The PDK used here is IHP SG13G2 with a modified .lib file: the timing, capacitance and power values were changed, while the .lef, .gds and wire RC files are unchanged. All results below are for the modified .lib, and differ from what the original PDK gives.

[config.mk]
export PLATFORM = ihp-sg13g2
export DESIGN_NAME = vector_writeback_arbiter_flat
export DESIGN_NICKNAME = d
export VERILOG_FILES = /design/src/rtl/vector_writeback_arbiter_if.sv /design/src/rtl/vector_writeback_arbiter.sv /design/src/flat_wrapper.sv
export SDC_FILE = /design/constraint.sdc
export NUM_CORES = 2
export LEC_CHECK = 0
export BUFFER_PORTS_ARGS = -buffer_cell sg13g2_buf_2
export CAP_MARGIN = 20
export CORE_UTILIZATION = 55
export CTS_BUF_LIST = sg13g2_buf_8
export DETAILED_ROUTE_END_ITERATION = 12
export LIB_FILES = /design/modified/sg13g2_stdcell_typ_1p20V_25C.lib
export PLACE_DENSITY = 0.81
export SYNTH_ARGS = -nofsm -noshare
export SYNTH_HDL_FRONTEND = slang
export SYNTH_SLANG_ARGS = --single-unit
[constraint.sdc]
create_clock -name clk -period 1.3 [get_ports clk]
set_input_delay 0.195 -clock clk [delete_from_list [all_inputs] [get_ports clk]]
set_output_delay 0.195 -clock clk [all_outputs]
set_load 0.005 [all_outputs]
[src/rtl/vector_writeback_arbiter_if.sv]
// vector_writeback_arbiter_if: execute/load writeback requests and the register-file write port
`ifndef REG_IDX_WIDTH
`define REG_IDX_WIDTH 5
`endif
`ifndef VECTOR_BITS
`define VECTOR_BITS 512
`endif
`ifndef VECTOR_LANES
`define VECTOR_LANES 16
`endif

interface vector_writeback_arbiter_if #(parameter int MEM_FIFO_DEPTH = 4);
  logic                               ex_valid;
  logic                               ex_ready;
  logic [`REG_IDX_WIDTH-1:0]          ex_reg;
  logic [`VECTOR_BITS-1:0]            ex_value;
  logic [`VECTOR_LANES-1:0]           ex_mask;
  logic                               mem_valid;
  logic                               mem_ready;
  logic [`REG_IDX_WIDTH-1:0]          mem_reg;
  logic [`VECTOR_BITS-1:0]            mem_value;
  logic [`VECTOR_LANES-1:0]           mem_mask;
  logic                               wb_enable_vector_writeback;
  logic [`REG_IDX_WIDTH-1:0]          wb_writeback_reg;
  logic [`VECTOR_BITS-1:0]            wb_writeback_value;
  logic [`VECTOR_LANES-1:0]           wb_writeback_mask;
  logic [$clog2(MEM_FIFO_DEPTH):0]    mem_pending;
  modport master (
    output ex_valid, ex_reg, ex_value, ex_mask, mem_valid, mem_reg, mem_value, mem_mask,
    input  ex_ready, mem_ready, wb_enable_vector_writeback, wb_writeback_reg,
           wb_writeback_value, wb_writeback_mask, mem_pending
  );
  modport slave (
    input  ex_valid, ex_reg, ex_value, ex_mask, mem_valid, mem_reg, mem_value, mem_mask,
    output ex_ready, mem_ready, wb_enable_vector_writeback, wb_writeback_reg,
           wb_writeback_value, wb_writeback_mask, mem_pending
  );
endinterface

[src/rtl/vector_writeback_arbiter.sv]
// vector_writeback_arbiter: merges execute writebacks with a queued load stream onto one
// register-file write port, giving loads priority once they have starved long enough.
`ifndef REG_IDX_WIDTH
`define REG_IDX_WIDTH 5
`endif
`ifndef VECTOR_BITS
`define VECTOR_BITS 512
`endif
`ifndef VECTOR_LANES
`define VECTOR_LANES 16
`endif

module vector_writeback_arbiter #(
  parameter int MEM_FIFO_DEPTH = 4,
  parameter int STARVE_LIMIT   = 8
) (
  input logic                  clk,
  input logic                  reset,
  vector_writeback_arbiter_if.slave bus
);
  localparam int AW = $clog2(MEM_FIFO_DEPTH);
  localparam int CW = $clog2(STARVE_LIMIT + 1);
  localparam logic [AW:0]   FULL       = (AW+1)'(MEM_FIFO_DEPTH);
  localparam logic [CW-1:0] STARVE_MAX = CW'(STARVE_LIMIT);
  typedef enum logic {EX_PRIO, MEM_PRIO} state_t;
  state_t                    r_state;
  logic [AW:0]               r_count;
  logic [AW-1:0]             r_wr_ptr, r_rd_ptr;
  logic [CW-1:0]             r_starve;
  logic [`REG_IDX_WIDTH-1:0] r_q_reg   [MEM_FIFO_DEPTH];
  logic [`VECTOR_BITS-1:0]   r_q_value [MEM_FIFO_DEPTH];
  logic [`VECTOR_LANES-1:0]  r_q_mask  [MEM_FIFO_DEPTH];
  logic                      r_wb_en;
  logic [`REG_IDX_WIDTH-1:0] r_wb_reg;
  logic [`VECTOR_BITS-1:0]   r_wb_value;
  logic [`VECTOR_LANES-1:0]  r_wb_mask;
  logic w_nonempty, w_mem_ready, w_ex_ready, w_push, w_grant_mem, w_grant_ex;
  assign w_nonempty  = r_count != '0;
  assign w_mem_ready = r_count < FULL;
  assign w_ex_ready  = (r_state == EX_PRIO) || !w_nonempty;
  // Grant decisions use registered occupancy only, so a load never bypasses the queue.
  assign w_grant_mem = w_nonempty && ((r_state == MEM_PRIO) || !bus.ex_valid);
  assign w_grant_ex  = bus.ex_valid && w_ex_ready;
  assign w_push      = bus.mem_valid && w_mem_ready;
  assign bus.ex_ready                   = w_ex_ready;
  assign bus.mem_ready                  = w_mem_ready;
  assign bus.mem_pending                = r_count;
  assign bus.wb_enable_vector_writeback = r_wb_en;
  assign bus.wb_writeback_reg           = r_wb_reg;
  assign bus.wb_writeback_value         = r_wb_value;
  assign bus.wb_writeback_mask          = r_wb_mask;
  always_ff @(posedge clk) begin
    if (w_push) begin
      r_q_reg[r_wr_ptr]   <= bus.mem_reg;
      r_q_value[r_wr_ptr] <= bus.mem_value;
      r_q_mask[r_wr_ptr]  <= bus.mem_mask;
    end
  end
  always_ff @(posedge clk or negedge reset) begin
    if (!reset) begin
      r_state    <= EX_PRIO;
      r_count    <= '0;
      r_wr_ptr   <= '0;
      r_rd_ptr   <= '0;
      r_starve   <= '0;
      r_wb_en    <= 1'b0;
      r_wb_reg   <= '0;
      r_wb_value <= '0;
      r_wb_mask  <= '0;
    end else begin
      r_count  <= r_count + {{AW{1'b0}}, w_push} - {{AW{1'b0}}, w_grant_mem};
      r_wr_ptr <= w_push ? r_wr_ptr + AW'(1) : r_wr_ptr;
      r_rd_ptr <= w_grant_mem ? r_rd_ptr + AW'(1) : r_rd_ptr;
      r_starve <= (!w_nonempty || w_grant_mem) ? '0 :
                  (r_starve == STARVE_MAX) ? r_starve : r_starve + CW'(1);
      // MEM_PRIO always grants or finds the queue empty, so it lasts a single cycle.
      r_state  <= (r_state == EX_PRIO && r_starve == STARVE_MAX) ? MEM_PRIO : EX_PRIO;
      r_wb_en  <= w_grant_mem || w_grant_ex;
      if (w_grant_mem || w_grant_ex) begin
        r_wb_reg   <= w_grant_mem ? r_q_reg[r_rd_ptr]   : bus.ex_reg;
        r_wb_value <= w_grant_mem ? r_q_value[r_rd_ptr] : bus.ex_value;
        r_wb_mask  <= w_grant_mem ? r_q_mask[r_rd_ptr]  : bus.ex_mask;
      end
    end
  end
endmodule

[src/flat_wrapper.sv]
// flat-port wrapper written by rule: the top's interface ports become plain ports
module vector_writeback_arbiter_flat 
#(
  parameter int MEM_FIFO_DEPTH = 4,
  parameter int STARVE_LIMIT   = 8
)
  (clk, reset, bus_ex_valid, bus_ex_reg, bus_ex_value, bus_ex_mask, bus_mem_valid, bus_mem_reg, bus_mem_value, bus_mem_mask, bus_ex_ready, bus_mem_ready, bus_wb_enable_vector_writeback, bus_wb_writeback_reg, bus_wb_writeback_value, bus_wb_writeback_mask, bus_mem_pending);
  vector_writeback_arbiter_if #(.MEM_FIFO_DEPTH(MEM_FIFO_DEPTH)) bus_i ();
  input logic clk;
  input logic reset;
  input wire logic [$bits(bus_i.ex_valid)-1:0] bus_ex_valid;
  input wire logic [$bits(bus_i.ex_reg)-1:0] bus_ex_reg;
  input wire logic [$bits(bus_i.ex_value)-1:0] bus_ex_value;
  input wire logic [$bits(bus_i.ex_mask)-1:0] bus_ex_mask;
  input wire logic [$bits(bus_i.mem_valid)-1:0] bus_mem_valid;
  input wire logic [$bits(bus_i.mem_reg)-1:0] bus_mem_reg;
  input wire logic [$bits(bus_i.mem_value)-1:0] bus_mem_value;
  input wire logic [$bits(bus_i.mem_mask)-1:0] bus_mem_mask;
  output wire logic [$bits(bus_i.ex_ready)-1:0] bus_ex_ready;
  output wire logic [$bits(bus_i.mem_ready)-1:0] bus_mem_ready;
  output wire logic [$bits(bus_i.wb_enable_vector_writeback)-1:0] bus_wb_enable_vector_writeback;
  output wire logic [$bits(bus_i.wb_writeback_reg)-1:0] bus_wb_writeback_reg;
  output wire logic [$bits(bus_i.wb_writeback_value)-1:0] bus_wb_writeback_value;
  output wire logic [$bits(bus_i.wb_writeback_mask)-1:0] bus_wb_writeback_mask;
  output wire logic [$bits(bus_i.mem_pending)-1:0] bus_mem_pending;
  assign bus_i.ex_valid = bus_ex_valid;
  assign bus_i.ex_reg = bus_ex_reg;
  assign bus_i.ex_value = bus_ex_value;
  assign bus_i.ex_mask = bus_ex_mask;
  assign bus_i.mem_valid = bus_mem_valid;
  assign bus_i.mem_reg = bus_mem_reg;
  assign bus_i.mem_value = bus_mem_value;
  assign bus_i.mem_mask = bus_mem_mask;
  assign bus_ex_ready = bus_i.ex_ready;
  assign bus_mem_ready = bus_i.mem_ready;
  assign bus_wb_enable_vector_writeback = bus_i.wb_enable_vector_writeback;
  assign bus_wb_writeback_reg = bus_i.wb_writeback_reg;
  assign bus_wb_writeback_value = bus_i.wb_writeback_value;
  assign bus_wb_writeback_mask = bus_i.wb_writeback_mask;
  assign bus_mem_pending = bus_i.mem_pending;
  vector_writeback_arbiter #(.MEM_FIFO_DEPTH(MEM_FIFO_DEPTH), .STARVE_LIMIT(STARVE_LIMIT)) u_core (.clk(clk), .reset(reset), .bus(bus_i));
endmodule
[ihp-sg13g2_excerpts/config.mk]
# Some lines of ihp-sg13g2/config.mk
# The design's config.mk overrides what is set with ?=.
export DONT_USE_CELLS += \
sg13g2_lgcp_1 \
sg13g2_sighold \
sg13g2_slgcp_1 \
sg13g2_dfrbp_2
export IO_PLACER_V ?= Metal2
export IO_PLACER_H ?= Metal3
export CORE_MARGIN ?= 17.5
export PLACE_DENSITY ?= 0.65
export MIN_ROUTING_LAYER    ?= Metal2
export MAX_ROUTING_LAYER    ?= Metal5
[ihp-sg13g2_excerpts/tech.lef]
# Some lines of ihp-sg13g2/lef/sg13g2_tech.lef
LAYER Metal1
  TYPE ROUTING ;
  DIRECTION HORIZONTAL ;
  PITCH 0.42 ;
  WIDTH 0.16 ;
END Metal1
LAYER Metal2
  TYPE ROUTING ;
  DIRECTION VERTICAL ;
  PITCH 0.48 ;
  WIDTH 0.20 ;
END Metal2
LAYER Metal3
  TYPE ROUTING ;
  DIRECTION HORIZONTAL ;
  PITCH 0.42 ;
  WIDTH 0.20 ;
END Metal3
LAYER Metal4
  TYPE ROUTING ;
  DIRECTION VERTICAL ;
  PITCH 0.48 ;
  WIDTH 0.20 ;
END Metal4
LAYER Metal5
  TYPE ROUTING ;
  DIRECTION HORIZONTAL ;
  PITCH 0.42 ;
  WIDTH 0.20 ;
END Metal5
# Some lines of ihp-sg13g2/lef/sg13g2_stdcell.lef
SITE CoreSite
  CLASS CORE ;
  SIZE 0.48 BY 3.78 ;
END CoreSite
[ihp-sg13g2_excerpts/setRC.tcl]
# Some lines of ihp-sg13g2/setRC.tcl
# kohm/um and pF/um, for estimates until the routed wires are extracted.
set_layer_rc -layer Metal2 -resistance 2.53519E-03 -capacitance 1.69121E-04
set_layer_rc -layer Metal3 -resistance 1.54329E-03 -capacitance 1.82832E-04
set_layer_rc -layer Metal4 -resistance 6.31424E-04 -capacitance 1.66454E-04
set_layer_rc -layer Metal5 -resistance 6.84051E-04 -capacitance 8.57431E-05
set_wire_rc -signal -resistance 2.07259E-03 -capacitance 1.73072E-04
set_wire_rc -clock -resistance 2.48603E-03 -capacitance 1.44812E-04
[ihp-sg13g2_excerpts/modified/cells.lib]
/* Modified .lib (not the original IHP SG13G2 values) */
/* Excerpt of the modified library that the flow read. It holds, for a selection of cell families,
   the type with the most total area after synthesis. Some cells of the worst setup path after
   layout are included. Some of that path's arcs have their delay table, with only the index points
   near the path's slews and loads. Further tables are examples, with their first few index points
   only. Everything else is left out. */
/* /design/modified/sg13g2_stdcell_typ_1p20V_25C.lib (modified) */
library (sg13g2_stdcell_typ_1p20V_25C) {
  delay_model : table_lookup;
  capacitive_load_unit (1,pf);
  leakage_power_unit : "1pW";
  time_unit : "1ns";
  voltage_unit : "1V";
  nom_voltage : 1.2;
  power_lut_template (POWER_7x7ds1) {
    variable_1 : input_transition_time;
    variable_2 : total_output_net_capacitance;
  }
  lu_table_template (TIMING_DELAY_7x7ds1) {
    variable_1 : input_net_transition;
    variable_2 : total_output_net_capacitance;
  }
  power_lut_template (passive_POWER_7x1ds1) {
    variable_1 : input_transition_time;
  }
  cell (sg13g2_a22oi_1) {
    area : 10.8486;
    cell_leakage_power : 173.581;
    pin (Y) {
      direction : "output";
      function : "!((A1*A2)+(B1*B2))";
      max_capacitance : 0.3;
      timing () {
        related_pin : "A1";
        timing_sense : negative_unate;
        timing_type : combinational;
        cell_rise (TIMING_DELAY_7x7ds1) {
          index_1 ("0.0186, 0.0966");
          index_2 ("0.001, 0.0234");
          values ( \
            "0.0367712, 0.126174", \
            "0.055779, 0.148822" \
          );
        }
      }
    }
    pin (A1) {
      direction : "input";
      capacitance : 0.00418987;
    }
    pin (A2) {
      direction : "input";
      capacitance : 0.00417918;
    }
    pin (B1) {
      direction : "input";
      capacitance : 0.00410112;
    }
    pin (B2) {
      direction : "input";
      capacitance : 0.00407078;
    }
  }
  cell (sg13g2_and2_1) {
    area : 9.072;
    cell_leakage_power : 279.348;
    pin (X) {
      direction : "output";
      function : "(A*B)";
      max_capacitance : 0.3;
    }
    pin (A) {
      direction : "input";
      capacitance : 0.00239001;
    }
    pin (B) {
      direction : "input";
      capacitance : 0.00238395;
    }
  }
  cell (sg13g2_and2_2) {
    area : 10.8864;
    pin (X) {
      direction : "output";
      function : "(A*B)";
      max_capacitance : 0.6;
      timing () {
        related_pin : "B";
        timing_sense : positive_unate;
        timing_type : combinational;
        cell_fall (TIMING_DELAY_7x7ds1) {
          index_1 ("0.0186, 0.0966, 0.174");
          index_2 ("0.001, 0.0468, 0.078");
          values ( \
            "0.0789668, 0.147521, 0.18519", \
            "0.120995, 0.190469, 0.228177", \
            "0.150763, 0.222391, 0.260231" \
          );
        }
      }
    }
    pin (A) {
      direction : "input";
      capacitance : 0.00238632;
    }
    pin (B) {
      direction : "input";
      capacitance : 0.00240003;
    }
  }
  cell (sg13g2_buf_8) {
    area : 23.5872;
    cell_leakage_power : 1094.45;
    pin (X) {
      direction : "output";
      function : "A";
      max_capacitance : 2.4;
      timing () {
        related_pin : "A";
        timing_sense : positive_unate;
        timing_type : combinational;
        cell_fall (TIMING_DELAY_7x7ds1) {
          index_1 ("0.0186, 0.0966, 0.174, 0.3294");
          index_2 ("0.001, 0.1872");
          values ( \
            "0.0706057, 0.144014", \
            "0.112222, 0.186985", \
            "0.139929, 0.217116", \
            "0.179955, 0.262616" \
          );
        }
      }
    }
    pin (A) {
      direction : "input";
      capacitance : 0.0103646;
    }
  }
  cell (sg13g2_dfrbpq_1) {
    area : 48.9888;
    cell_leakage_power : 1163.98;
    pin (Q) {
      direction : "output";
      function : "IQ";
      max_capacitance : 0.3;
    }
    pin (CLK) {
      direction : "input";
      capacitance : 0.00357289;
      internal_power () {
        rise_power (passive_POWER_7x1ds1) {
          index_1 ("0.0186, 0.0966, 0.174");
          values ( \
            "0.00938978, 0.00906142, 0.00908386" \
          );
        }
      }
    }
    pin (D) {
      direction : "input";
      capacitance : 0.00183131;
    }
    pin (RESET_B) {
      direction : "input";
      capacitance : 0.00656179;
    }
    ff (IQ,IQN) {
      clear : "RESET_B'";
      clocked_on : "CLK";
      next_state : "D";
    }
  }
  cell (sg13g2_dfrbpq_2) {
    area : 50.8032;
    pin (Q) {
      direction : "output";
      function : "IQ";
      max_capacitance : 0.6;
      timing () {
        related_pin : "CLK";
        timing_sense : non_unate;
        timing_type : rising_edge;
        cell_fall (TIMING_DELAY_7x7ds1) {
          index_1 ("0.0186, 0.0966, 0.174");
          index_2 ("0.001, 0.0468");
          values ( \
            "0.151784, 0.208544", \
            "0.185979, 0.242673", \
            "0.209016, 0.265705" \
          );
        }
      }
    }
    pin (CLK) {
      direction : "input";
      capacitance : 0.00358499;
    }
    pin (D) {
      direction : "input";
      capacitance : 0.00183603;
    }
    pin (RESET_B) {
      direction : "input";
      capacitance : 0.00661863;
    }
    ff (IQ,IQN) {
      clear : "RESET_B'";
      clocked_on : "CLK";
      next_state : "D";
    }
  }
  cell (sg13g2_inv_1) {
    area : 5.4432;
    cell_leakage_power : 126.006;
    pin (Y) {
      direction : "output";
      function : "!(A)";
      max_capacitance : 0.3;
      timing () {
        related_pin : "A";
        timing_sense : negative_unate;
        timing_type : combinational;
        cell_rise (TIMING_DELAY_7x7ds1) {
          index_1 ("0.0186, 0.0966, 0.174");
          index_2 ("0.001, 0.0234");
          values ( \
            "0.0172743, 0.0713134", \
            "0.0334601, 0.106998", \
            "0.0415458, 0.135265" \
          );
        }
      }
    }
    pin (A) {
      direction : "input";
      capacitance : 0.00338359;
    }
  }
  cell (sg13g2_mux2_1) {
    area : 18.144;
    cell_leakage_power : 288.217;
    pin (X) {
      direction : "output";
      function : "(!S*A0)+(S*A1)";
      max_capacitance : 0.3;
      timing () {
        related_pin : "A0";
        timing_sense : positive_unate;
        timing_type : combinational;
        cell_rise (TIMING_DELAY_7x7ds1) {
          index_1 ("0.0186, 0.0966, 0.174");
          index_2 ("0.001, 0.0234");
          values ( \
            "0.0598771, 0.1134", \
            "0.0867929, 0.140568", \
            "0.105109, 0.159561" \
          );
        }
      }
      internal_power () {
        related_pin : "S";
        rise_power (POWER_7x7ds1) {
          index_1 ("0.0186, 0.0966");
          index_2 ("0.001, 0.0234, 0.039");
          values ( \
            "0.0058999, 0.00614729, 0.00616517", \
            "0.00584053, 0.00607537, 0.00611333" \
          );
        }
      }
    }
    pin (A0) {
      direction : "input";
      capacitance : 0.00322544;
    }
    pin (A1) {
      direction : "input";
      capacitance : 0.00334615;
    }
    pin (S) {
      direction : "input";
      capacitance : 0.00585836;
    }
  }
  cell (sg13g2_nand2_1) {
    area : 7.2576;
    cell_leakage_power : 150.304;
    pin (Y) {
      direction : "output";
      function : "!(A*B)";
      max_capacitance : 0.3;
      timing () {
        related_pin : "B";
        timing_sense : negative_unate;
        timing_type : combinational;
        cell_fall (TIMING_DELAY_7x7ds1) {
          index_1 ("0.0186, 0.0966, 0.174");
          index_2 ("0.001, 0.0234");
          values ( \
            "0.0273475, 0.0999765", \
            "0.0465616, 0.128747", \
            "0.0576975, 0.15316" \
          );
        }
      }
      internal_power () {
        related_pin : "B";
        rise_power (POWER_7x7ds1) {
          index_1 ("0.0186, 0.0966, 0.174");
          index_2 ("0.001, 0.0234");
          values ( \
            "0.00143861, 0.00154742", \
            "0.00132611, 0.00144703", \
            "0.0014119, 0.00140155" \
          );
        }
      }
    }
    pin (A) {
      direction : "input";
      capacitance : 0.00291479;
    }
    pin (B) {
      direction : "input";
      capacitance : 0.0030079;
    }
  }
  cell (sg13g2_nor3_1) {
    area : 9.072;
    cell_leakage_power : 136.921;
    pin (Y) {
      direction : "output";
      function : "!(A+B+C)";
      max_capacitance : 0.3;
      timing () {
        related_pin : "A";
        timing_sense : negative_unate;
        timing_type : combinational;
        cell_rise (TIMING_DELAY_7x7ds1) {
          index_1 ("0.0186, 0.0966, 0.174");
          index_2 ("0.001, 0.0234");
          values ( \
            "0.0621809, 0.223238", \
            "0.0828954, 0.245417", \
            "0.0954755, 0.262993" \
          );
        }
      }
    }
    pin (A) {
      direction : "input";
      capacitance : 0.0036734;
    }
    pin (B) {
      direction : "input";
      capacitance : 0.00368716;
    }
    pin (C) {
      direction : "input";
      capacitance : 0.00353649;
    }
  }
  cell (sg13g2_o21ai_1) {
    area : 9.072;
    cell_leakage_power : 277.342;
    pin (Y) {
      direction : "output";
      function : "!((A1+A2)*B1)";
      max_capacitance : 0.3;
      timing () {
        related_pin : "A1";
        timing_sense : negative_unate;
        timing_type : combinational;
        cell_rise (TIMING_DELAY_7x7ds1) {
          index_1 ("0.0186, 0.0966");
          index_2 ("0.001, 0.0234, 0.039");
          values ( \
            "0.0414417, 0.138649, 0.20521", \
            "0.0591159, 0.15874, 0.225477" \
          );
        }
      }
    }
    pin (A1) {
      direction : "input";
      capacitance : 0.00374242;
    }
    pin (A2) {
      direction : "input";
      capacitance : 0.00370807;
    }
    pin (B1) {
      direction : "input";
      capacitance : 0.00356269;
    }
  }
  cell (sg13g2_or3_1) {
    area : 12.7008;
    cell_leakage_power : 254.819;
    pin (X) {
      direction : "output";
      function : "(A+B+C)";
      max_capacitance : 0.3;
    }
    pin (A) {
      direction : "input";
      capacitance : 0.00342438;
    }
    pin (B) {
      direction : "input";
      capacitance : 0.00333647;
    }
    pin (C) {
      direction : "input";
      capacitance : 0.00317207;
    }
  }
  cell (sg13g2_or3_2) {
    area : 14.5152;
    pin (X) {
      direction : "output";
      function : "(A+B+C)";
      max_capacitance : 0.6;
      timing () {
        related_pin : "B";
        timing_sense : positive_unate;
        timing_type : combinational;
        cell_fall (TIMING_DELAY_7x7ds1) {
          index_1 ("0.0186, 0.0966");
          index_2 ("0.0468, 0.078, 0.1296");
          values ( \
            "0.210153, 0.243871, 0.295063", \
            "0.234244, 0.268374, 0.319297" \
          );
        }
      }
    }
    pin (A) {
      direction : "input";
      capacitance : 0.00341311;
    }
    pin (B) {
      direction : "input";
      capacitance : 0.00332843;
    }
    pin (C) {
      direction : "input";
      capacitance : 0.00316366;
    }
  }
  cell (sg13g2_tiehi) {
    area : 7.2576;
    cell_leakage_power : 85.9378;
    pin (L_HI) {
      direction : "output";
      function : "1";
    }
  }
  cell (sg13g2_xnor2_1) {
    area : 14.5152;
    cell_leakage_power : 342.79;
    pin (Y) {
      direction : "output";
      function : "!(A^B)";
      max_capacitance : 0.3;
      timing () {
        related_pin : "A";
        timing_sense : non_unate;
        timing_type : combinational;
        cell_rise (TIMING_DELAY_7x7ds1) {
          index_1 ("0.0186, 0.0966");
          index_2 ("0.001, 0.0234, 0.039");
          values ( \
            "0.0489565, 0.167773, 0.248712", \
            "0.073744, 0.196725, 0.277991" \
          );
        }
      }
    }
    pin (A) {
      direction : "input";
      capacitance : 0.00640884;
    }
    pin (B) {
      direction : "input";
      capacitance : 0.00580067;
    }
  }
}
(results with the modified .lib)
### Word level (Yosys, flattened, before mapping)

Memories as Yosys holds them, arrays and structs flattened.
Index checks and enable logic that the tools add are counted.

| operators by class | value |
|---|---|
| eq/ne operators | 2 |
| shifts and indexed selects | 0 |
| multiply operators | 0 |
| $lt $le $gt $ge | 1 |
| add/sub/neg operators | 5 |
| reduce and logical (&&, ||, !) cells | 11 |
| divide/modulo/power cells | 0 |
| bitwise gates (word level) | 1 |
| multiplexer cells | 8 |

Operator list:

| cell | number |
|---|---|
| 2-to-1 mux 512 bit | 1 |
| 2-to-1 mux 16 bit | 1 |
| 2-to-1 mux 4 bit | 2 |
| 2-to-1 mux 5 bit | 1 |
| adder 2 x 1 -> 2 bit, second input constant | 2 |
| adder 4 x 1 -> 4 bit, second input constant | 1 |
| == test 4 bit, second input constant | 1 |
| logical AND 1 bit | 4 |
| logical OR 1 bit | 4 |
| adder 3 x 1 -> 3 bit | 1 |
| less-than comparator 3 bit, second input constant | 1 |
| 2-to-1 mux 1 bit | 3 |
| nonzero test 3 bit | 1 |
| subtractor 3 x 1 -> 3 bit | 1 |
| zero test 1 bit | 2 |
| inequality test 2 x 1 -> 1 bit, second input constant | 1 |
| inverter 1 bit | 1 |

| storage, ports and cells | value |
|---|---|
| RAM bits | 2132 |
| logic and storage cells | 40 |
| memories | 3 |
| bits in latches | 0 |
| ROM bits | 0 |
| bits of input ports | 1070 |
| output and inout bits | 539 |
| bits in registers | 546 |

Memories:

| name | depth | width | read ports | clocked after memory_dff | write ports | RTL line | text |
|---|---|---|---|---|---|---|---|
| u_core.r_q_value | 4 | 512 | 1 | 0 | 1 | vector_writeback_arbiter.sv:31 | `` logic [`VECTOR_BITS-1:0] r_q_value [MEM_FIFO_DEPTH]; `` |
| u_core.r_q_mask | 4 | 16 | 1 | 0 | 1 | vector_writeback_arbiter.sv:32 | `` logic [`VECTOR_LANES-1:0] r_q_mask [MEM_FIFO_DEPTH]; `` |
| u_core.r_q_reg | 4 | 5 | 1 | 0 | 1 | vector_writeback_arbiter.sv:30 | `` logic [`REG_IDX_WIDTH-1:0] r_q_reg [MEM_FIFO_DEPTH]; `` |

### Logic depth before layout (Yosys ltp)

| depth | value |
|---|---|
| depth in word-level cells | 5 |
| mapped depth | 10 |
| gate-level depth less buffers | 4 |

### Worst setup path after synthesis

No wires, ideal clock.

| timing path | value |
|---|---|
| path kind | reg-to-reg |
| from | register u_core.r_count[2], in the netlist u_core.bus.mem_pending[2] |
| to | register u_core.r_wb_value[398], in the netlist u_core.bus.wb_writeback_value[398] |
| buffers on the path | 6 |
| data required time | 1.193 ns |
| setup time | 0.107 ns |
| path slack | 0.156 ns |
| arrival time | 1.036 ns |
| period minus slack after synthesis | 1.144 ns |
| cell stages (with the launch flop) | 11 |
| cells stage by stage | dfrbpq_1 > buf_8 > or3_1 > buf_8 > and2_1 > buf_8 > buf_16 > buf_16 > buf_8 > nand2_1 > nand2_1 |

| between the ends | value |
|---|---|
| cells in the longest elaborated chain, start to end | 5 |
| elaborated cells between the ends (all ways) | 7 |
| those cells by class | 1 x mux; 6 x reduce/logical |

Ends and longest elaborated chain:

| what | RTL line | text |
|---|---|---|
| start: declaration | vector_writeback_arbiter.sv:27 | `logic [AW:0] r_count;` |
| start signal: assignment | vector_writeback_arbiter.sv:71 | `r_count <= r_count + {{AW{1'b0}}, w_push} - {{AW{1'b0}}, w_grant_mem};` |
| nonzero test 3 bit (*) | vector_writeback_arbiter.sv:38 | `assign w_nonempty = r_count != '0;` |
| zero test 1 bit | vector_writeback_arbiter.sv:40 | `assign w_ex_ready = (r_state == EX_PRIO) \|\| !w_nonempty;` |
| logical OR 1 bit | vector_writeback_arbiter.sv:40 |  |
| logical AND 1 bit | vector_writeback_arbiter.sv:43 | `assign w_grant_ex = bus.ex_valid && w_ex_ready;` |
| logical OR 1 bit | vector_writeback_arbiter.sv:79 | `if (w_grant_mem \|\| w_grant_ex) begin` |
| end signal: assignment | vector_writeback_arbiter.sv:81 | `r_wb_value <= w_grant_mem ? r_q_value[r_rd_ptr] : bus.ex_value;` |
| end: declaration | vector_writeback_arbiter.sv:35 | `` logic [`VECTOR_BITS-1:0] r_wb_value; `` |

Mark *: on every way between the ends. The rest lies on a longest branch, timed or not.
A chain may end at the register's enable or synchronous reset.

### Worst setup path after layout

| timing path | value |
|---|---|
| from | register u_core.r_count[2], in the netlist u_core.bus.mem_pending[2] |
| to | register u_core.r_wb_value[383], in the netlist u_core.bus.wb_writeback_value[383] |

The elaborated chain is that of the path after synthesis.

### The excerpt's cells in the synthesized netlist

Instances and area:

| cell type | number | area (µm²) |
|---|---|---|
| dfrbpq_1 | 2678 | 131192.0 |
| mux2_1 | 2132 | 38683.0 |
| nand2_1 | 1071 | 7772.9 |
| a22oi_1 | 534 | 5793.2 |
| buf_8 | 233 | 5495.8 |
| xnor2_1 | 5 | 72.6 |
| nor3_1 | 4 | 36.3 |
| inv_1 | 6 | 32.7 |
| and2_1 | 3 | 27.2 |
| or3_1 | 2 | 25.4 |
| o21ai_1 | 2 | 18.1 |
| tiehi | 1 | 7.3 |
| other types (18) | 899 | 26366.9 |
| all cells | 7570 | 215523.3 |

### Cell delays on the worst setup path of the routed design

Extracted parasitics: loads include the wires, and delays are computed at the effective capacitance, not at the whole load.

| start of the path | value |
|---|---|
| path kind | reg-to-reg |
| launch clock arrival | 0.6732 ns |

Arc by arc:

| cell type | arc | edges | input wire delay (ns) | slew at the input (ns) | fanout | load capacitance (pF) | cell delay (ns) | arrival at the output (ns) |
|---|---|---|---|---|---|---|---|---|
| dfrbpq_2 | CLK -> Q | rise -> fall | 0.0000 | 0.0498 | 4 | 0.0332 | 0.2052 | 0.8784 |
| or3_2 | B -> X | fall -> fall | 0.0002 | 0.0575 | 5 | 0.0502 | 0.2255 | 1.1041 |
| and2_2 | B -> X | fall -> fall | 0.0008 | 0.0923 | 3 | 0.0671 | 0.2103 | 1.3152 |
| buf_8 | A -> X | fall -> fall | 0.0035 | 0.1200 | 1 | 0.0301 | 0.1322 | 1.4509 |
| buf_16 | A -> X | fall -> fall | 0.0008 | 0.0333 | 5 | 0.1310 | 0.0978 | 1.5495 |
| buf_16 | A -> X | fall -> fall | 0.0146 | 0.0532 | 1 | 0.0275 | 0.0943 | 1.6584 |
| buf_16 | A -> X | fall -> fall | 0.0006 | 0.0248 | 1 | 0.0274 | 0.0792 | 1.7382 |
| buf_16 | A -> X | fall -> fall | 0.0006 | 0.0237 | 1 | 0.0232 | 0.0778 | 1.8166 |
| buf_16 | A -> X | fall -> fall | 0.0002 | 0.0229 | 8 | 0.1298 | 0.0970 | 1.9138 |
| buf_2 | A -> X | fall -> fall | 0.0025 | 0.0442 | 3 | 0.0222 | 0.1136 | 2.0299 |
| nand2_1 | A -> Y | fall -> rise | 0.0004 | 0.0518 | 1 | 0.0144 | 0.0587 | 2.0890 |
| nand2_1 | B -> Y | rise -> fall | 0.0003 | 0.0581 | 1 | 0.0199 | 0.1021 | 2.1914 |

| end of the path | value |
|---|---|
| arrival time | 2.1920 ns |
| data required time | 1.8485 ns |
| path slack | -0.3435 ns |

(results with the modified .lib)
==> results.py <==
metrics = {
    "routing": {
        "dr.pass1.iters": 5,
        "drt_wl_total_mm": 782,
        "wirelength_metal2_mm": 367,
        "metal3_length_mm": 269,
        "drt.antenna.violating_nets": 0,
        "dr_wl_metal4_mm": 142,
        "initialDrtViolationCount": 14300,
        "post_drt_wl_per_cell_um": 55.1,
        "vias": 107000,
        "vias_per_cell": 7.53,
        "drc": 0,
    },
    "min_path": {
        "hp-class": "primary input to flip-flop",
        "hold_start": "bus_ex_value[250]",
        "holdPathStages": 4,
        "worstHoldEndpoint": "u_core.bus.wb_writeback_value[250]",
    },
    "critical_path": {
        "path_buf_inv": 7,
        "critPathMaxStageDelay_ns": 0.23,
        "cpMostUsedCell": "buf_16",
        "startpoint_type": "flip-flop",
        "cp_slowest_cell": "or3_2",
        "crit_chain": "or3_2, and2_2, buf_8, buf_16, buf_16, buf_16, buf_16, buf_16, buf_2, nand2_1, nand2_1",
        "cpLargestDelayFamily": "buffers and inverters",
        "rrSetupSlack_ns": -0.34,
        "reg2reg_depth": 11,
        "cp.required_ns": 1.85,
        "r2r_start": "u_core.bus.mem_pending[2]",
        "cp_data_arrival_time_ns": 2.19,
        "worst-setup-path-type": "flip-flop to flip-flop",
        "endpoint_kind": "flip-flop",
        "path_max_fanout": 8,
        "r2r_end": "u_core.bus.wb_writeback_value[383]",
    },
    "timing": {
        "fin_crit_ns": 1.64,
        "final_hold_viol_count": 0,
        "period_share": 1.26,
        "drv_fanout": 1,
        "worst_slack_ns": -0.344,
        "fmax_mhz": 608,
        "slew_violations": 0,
        "setup_viol": 2261,
        "rsz0062_at_grt": "true",
        "tightest_slew_ns": 0.412,
        "finClkSkew_ns": 0.0438,
        "worst_hold_slack_ns": 0.149,
        "slew_headroom": 0.836,
    },
    "yosys": {
        "synth.distinct_cells": 30,
        "synth_top_area_cell": "dfrbpq_1",
        "synth_seq_cells": 2678,
        "synth_top_area_share": 0.609,
        "synthesis.instances": 7570,
        "avgSynthCellArea_um2": 28.5,
        "synth.area.top_cells": "dfrbpq_1 (61%), mux2_1 (18%), mux4_1 (9.4%), nand2_1 (3.6%), a22oi_1 (2.7%)",
        "synth_warnings": 1,
        "syn-cell-area_mm2": 0.216,
        "synth-seq-area-share": 0.609,
        "synthFlopType": "dfrbpq_1",
    },
    "finish": {
        "stdcell_area_mm2": 0.304,
        "largest_reg_flops": 2048,
        "post-route-util": 0.780,
        "area_delta_synth_final_pct": 41.2,
        "nets": 15200,
        "drive_above_1_share": 0.255,
        "largest_register": "u_core.r_q_value",
    },
    "job": {
        "maxCapViolCount": 0,
    },
    "status": {
        "status": "finished with violations",
        "violations": "fanout limit, setup timing",
    },
    "grt": {
        "grt.metal4_usage": 0.0564,
        "grt.overflow.total": 0,
        "grt_pass1_wl_mm": 934,
        "grt_pass1_vias": 98100,
        "grt_max_degree": 17,
        "gr-usage-metal2": 0.484,
        "antenna_found_initial": 33,
        "metal3_usage": 0.247,
        "grtUsageTotal": 0.191,
        "grt_busiest_layer": "Metal2",
    },
    "placed_design": {
        "dp_hpwl_mm": 378,
        "io_buffer_count": 1608,
        "place_congestion": 0.615,
        "placed_cell_area_mm2": 0.252,
        "place_ws_ns": -0.815,
    },
    "clock_tree": {
        "clkLatencyLatePin_ns": 0.68,
        "htree_levels": 6,
        "cts_tree": "done",
        "clkTransAtPathRegs_ns": 0.06,
        "cts_max_path_buffers": 4,
        "numCtsBuffers": 416,
        "root_buffer": "buf_8",
        "cts_sinks": 2678,
    },
    "pwr": {
        "p_int_w": 0.210,
        "power_frac_seq": 0.528,
        "p_leak_nw": 14500,
        "clkPwrFrac": 0.177,
        "comb_power_share": 0.296,
        "vdd_drop_max_mv": 32.9,
        "powerDensity_mw_per_mm2": 1020,
        "p_switching_w": 0.100,
        "swShare": 0.322,
    },
    "floorplan": {
        "dieWidth_um": 661,
        "die-area_mm2": 0.437,
        "io_pins": 1609,
        "initial_utilization": 0.553,
        "nWellTaps": 0,
        "core_mm2": 0.390,
        "chipHeight_um": 661,
        "rows": 165,
    },
}
metrics by stage:
stage | TNS, ns | power (W) | instances
2_1_floorplan | 0 | 0.195 | 9701
3_3_place_gp | -348.90 | 0.223 | 11900
6_report | -221.31 | 0.310 | 14200
4_1_cts | -138.60 | 0.284 | 14000
3_5_place_dp | -452.60 | 0.227 | 11900
5_1_grt | -450.54 | 0.316 | 14200
cells in the mapped netlist, types with 3 or more instances:
master	instances
nand2_1	1071
nor3_1	4
xor2_1	3
buf_8	233
buf_16	43
buf_4	221
dfrbpq_1	2678
buf_2	35
mux2_1	2132
nor2_1	4
a22oi_1	534
inv_1	6
and2_1	3
buf_1	39
xnor2_1	5
nand3_1	7
mux4_1	533
worst max-delay path by stage:
stage	start	end	slack, ns	cells past startpoint
after global placement	bus_mem_valid	u_core.r_q_value[3][68]	-0.33	8
after floorplan	u_core.bus.mem_pending[2]	u_core.bus.wb_writeback_value[398]	0.16	10
after CTS	u_core.bus.mem_pending[2]	bus_ex_ready	-0.21	3
final	u_core.bus.mem_pending[2]	u_core.bus.wb_writeback_value[383]	-0.34	11
after detailed placement	bus_mem_valid	u_core.r_q_value[1][62]	-0.82	9
after global routing	u_core.bus.mem_pending[2]	u_core.bus.wb_writeback_value[426]	-0.42	10
metal layers:
metal,vias up,share of wire
Metal5,-,0.0046
Metal3,11300,0.34
Metal2,53400,0.47
Metal1,41700,-
Metal4,470,0.18
cell families (layout without fill, tap and decap cells):
| group | count (synthesis) | count (layout) | share of synthesized area |
|---|---|---|---|
| AOI/OAI and AO/OA | 539 | 539 | 0.0271 |
| muxes | 2665 | 2665 | 0.274 |
| and+or+nand+nor | 1101 | 1101 | 0.0374 |
| other | 1 | 2153 | 0.0000337 |
| buffers and inverters | 578 | 5043 | 0.0524 |
| DFF | 2678 | 2678 | 0.609 |
| xor gates and xnor gates | 8 | 8 | 0.000539 |
layout by cell type, fill, tap and decap left out, drive strengths merged:
master / Yosys / layout
xnor2: 5 / 5
buf: 571 / 3452
nand2: 1073 / 1073
inv: 7 / 8
and2: 3 / 3
nand3: 7 / 7
dlygate4sd3: 0 / 1583
or3: 2 / 2
o21ai: 2 / 2
mux4: 533 / 533
a22oi: 534 / 534
nor2: 6 / 6
nor3: 6 / 6
nand2b: 1 / 1
xor2: 3 / 3
a21oi: 2 / 2
dfrbpq: 2678 / 2678
antennanp: 0 / 21
nor2b: 3 / 3
mux2: 2132 / 2132
tiehi: 1 / 2132
a21o: 1 / 1
what timing repair did:
item / CTS / global route
pin swaps: 160 / 130
setup endpoints to repair: 2425 / 3101
hold buffers: 1522 / 61
resized for setup: 814 / 610
setup buffers: 85 / 121
endpoints found under the hold margin: 2675 / 98
worst register-to-register path, stage delays in order (launching register included):
cell      delay (ns)
dfrbpq_2        0.21
or3_2           0.23
and2_2          0.21
buf_8           0.14
buf_16          0.10
buf_16          0.11
buf_16          0.08
buf_16          0.08
buf_16          0.10
buf_2           0.12
nand2_1         0.06
nand2_1         0.10
power groups by stage:
| stage | logic [W] | clock network [W] | registers [W] |
|---|---|---|---|
| 2_1_floorplan | 0.0435 | 0 | 0.152 |
| 3_3_place_gp | 0.0680 | 0 | 0.155 |
| 3_5_place_dp | 0.0695 | 0 | 0.157 |
| 4_1_cts | 0.0773 | 0.0504 | 0.156 |
| 5_1_grt | 0.0947 | 0.0564 | 0.165 |
| 6_report | 0.0918 | 0.0548 | 0.164 |
layout make-up:
class                   count  area (µm²)
diodes                     21         114
clock buffers             461       10900
clock inverters             1        7.26
fillers                 11200       85700
inverters                   7        50.8
multi-input cells        4313       74600
flip-flops and latches   2678      131000
tie cells                2132       15500
repair buffers           4574       72100
No activity file was read; power rests on OpenSTA's default activity.
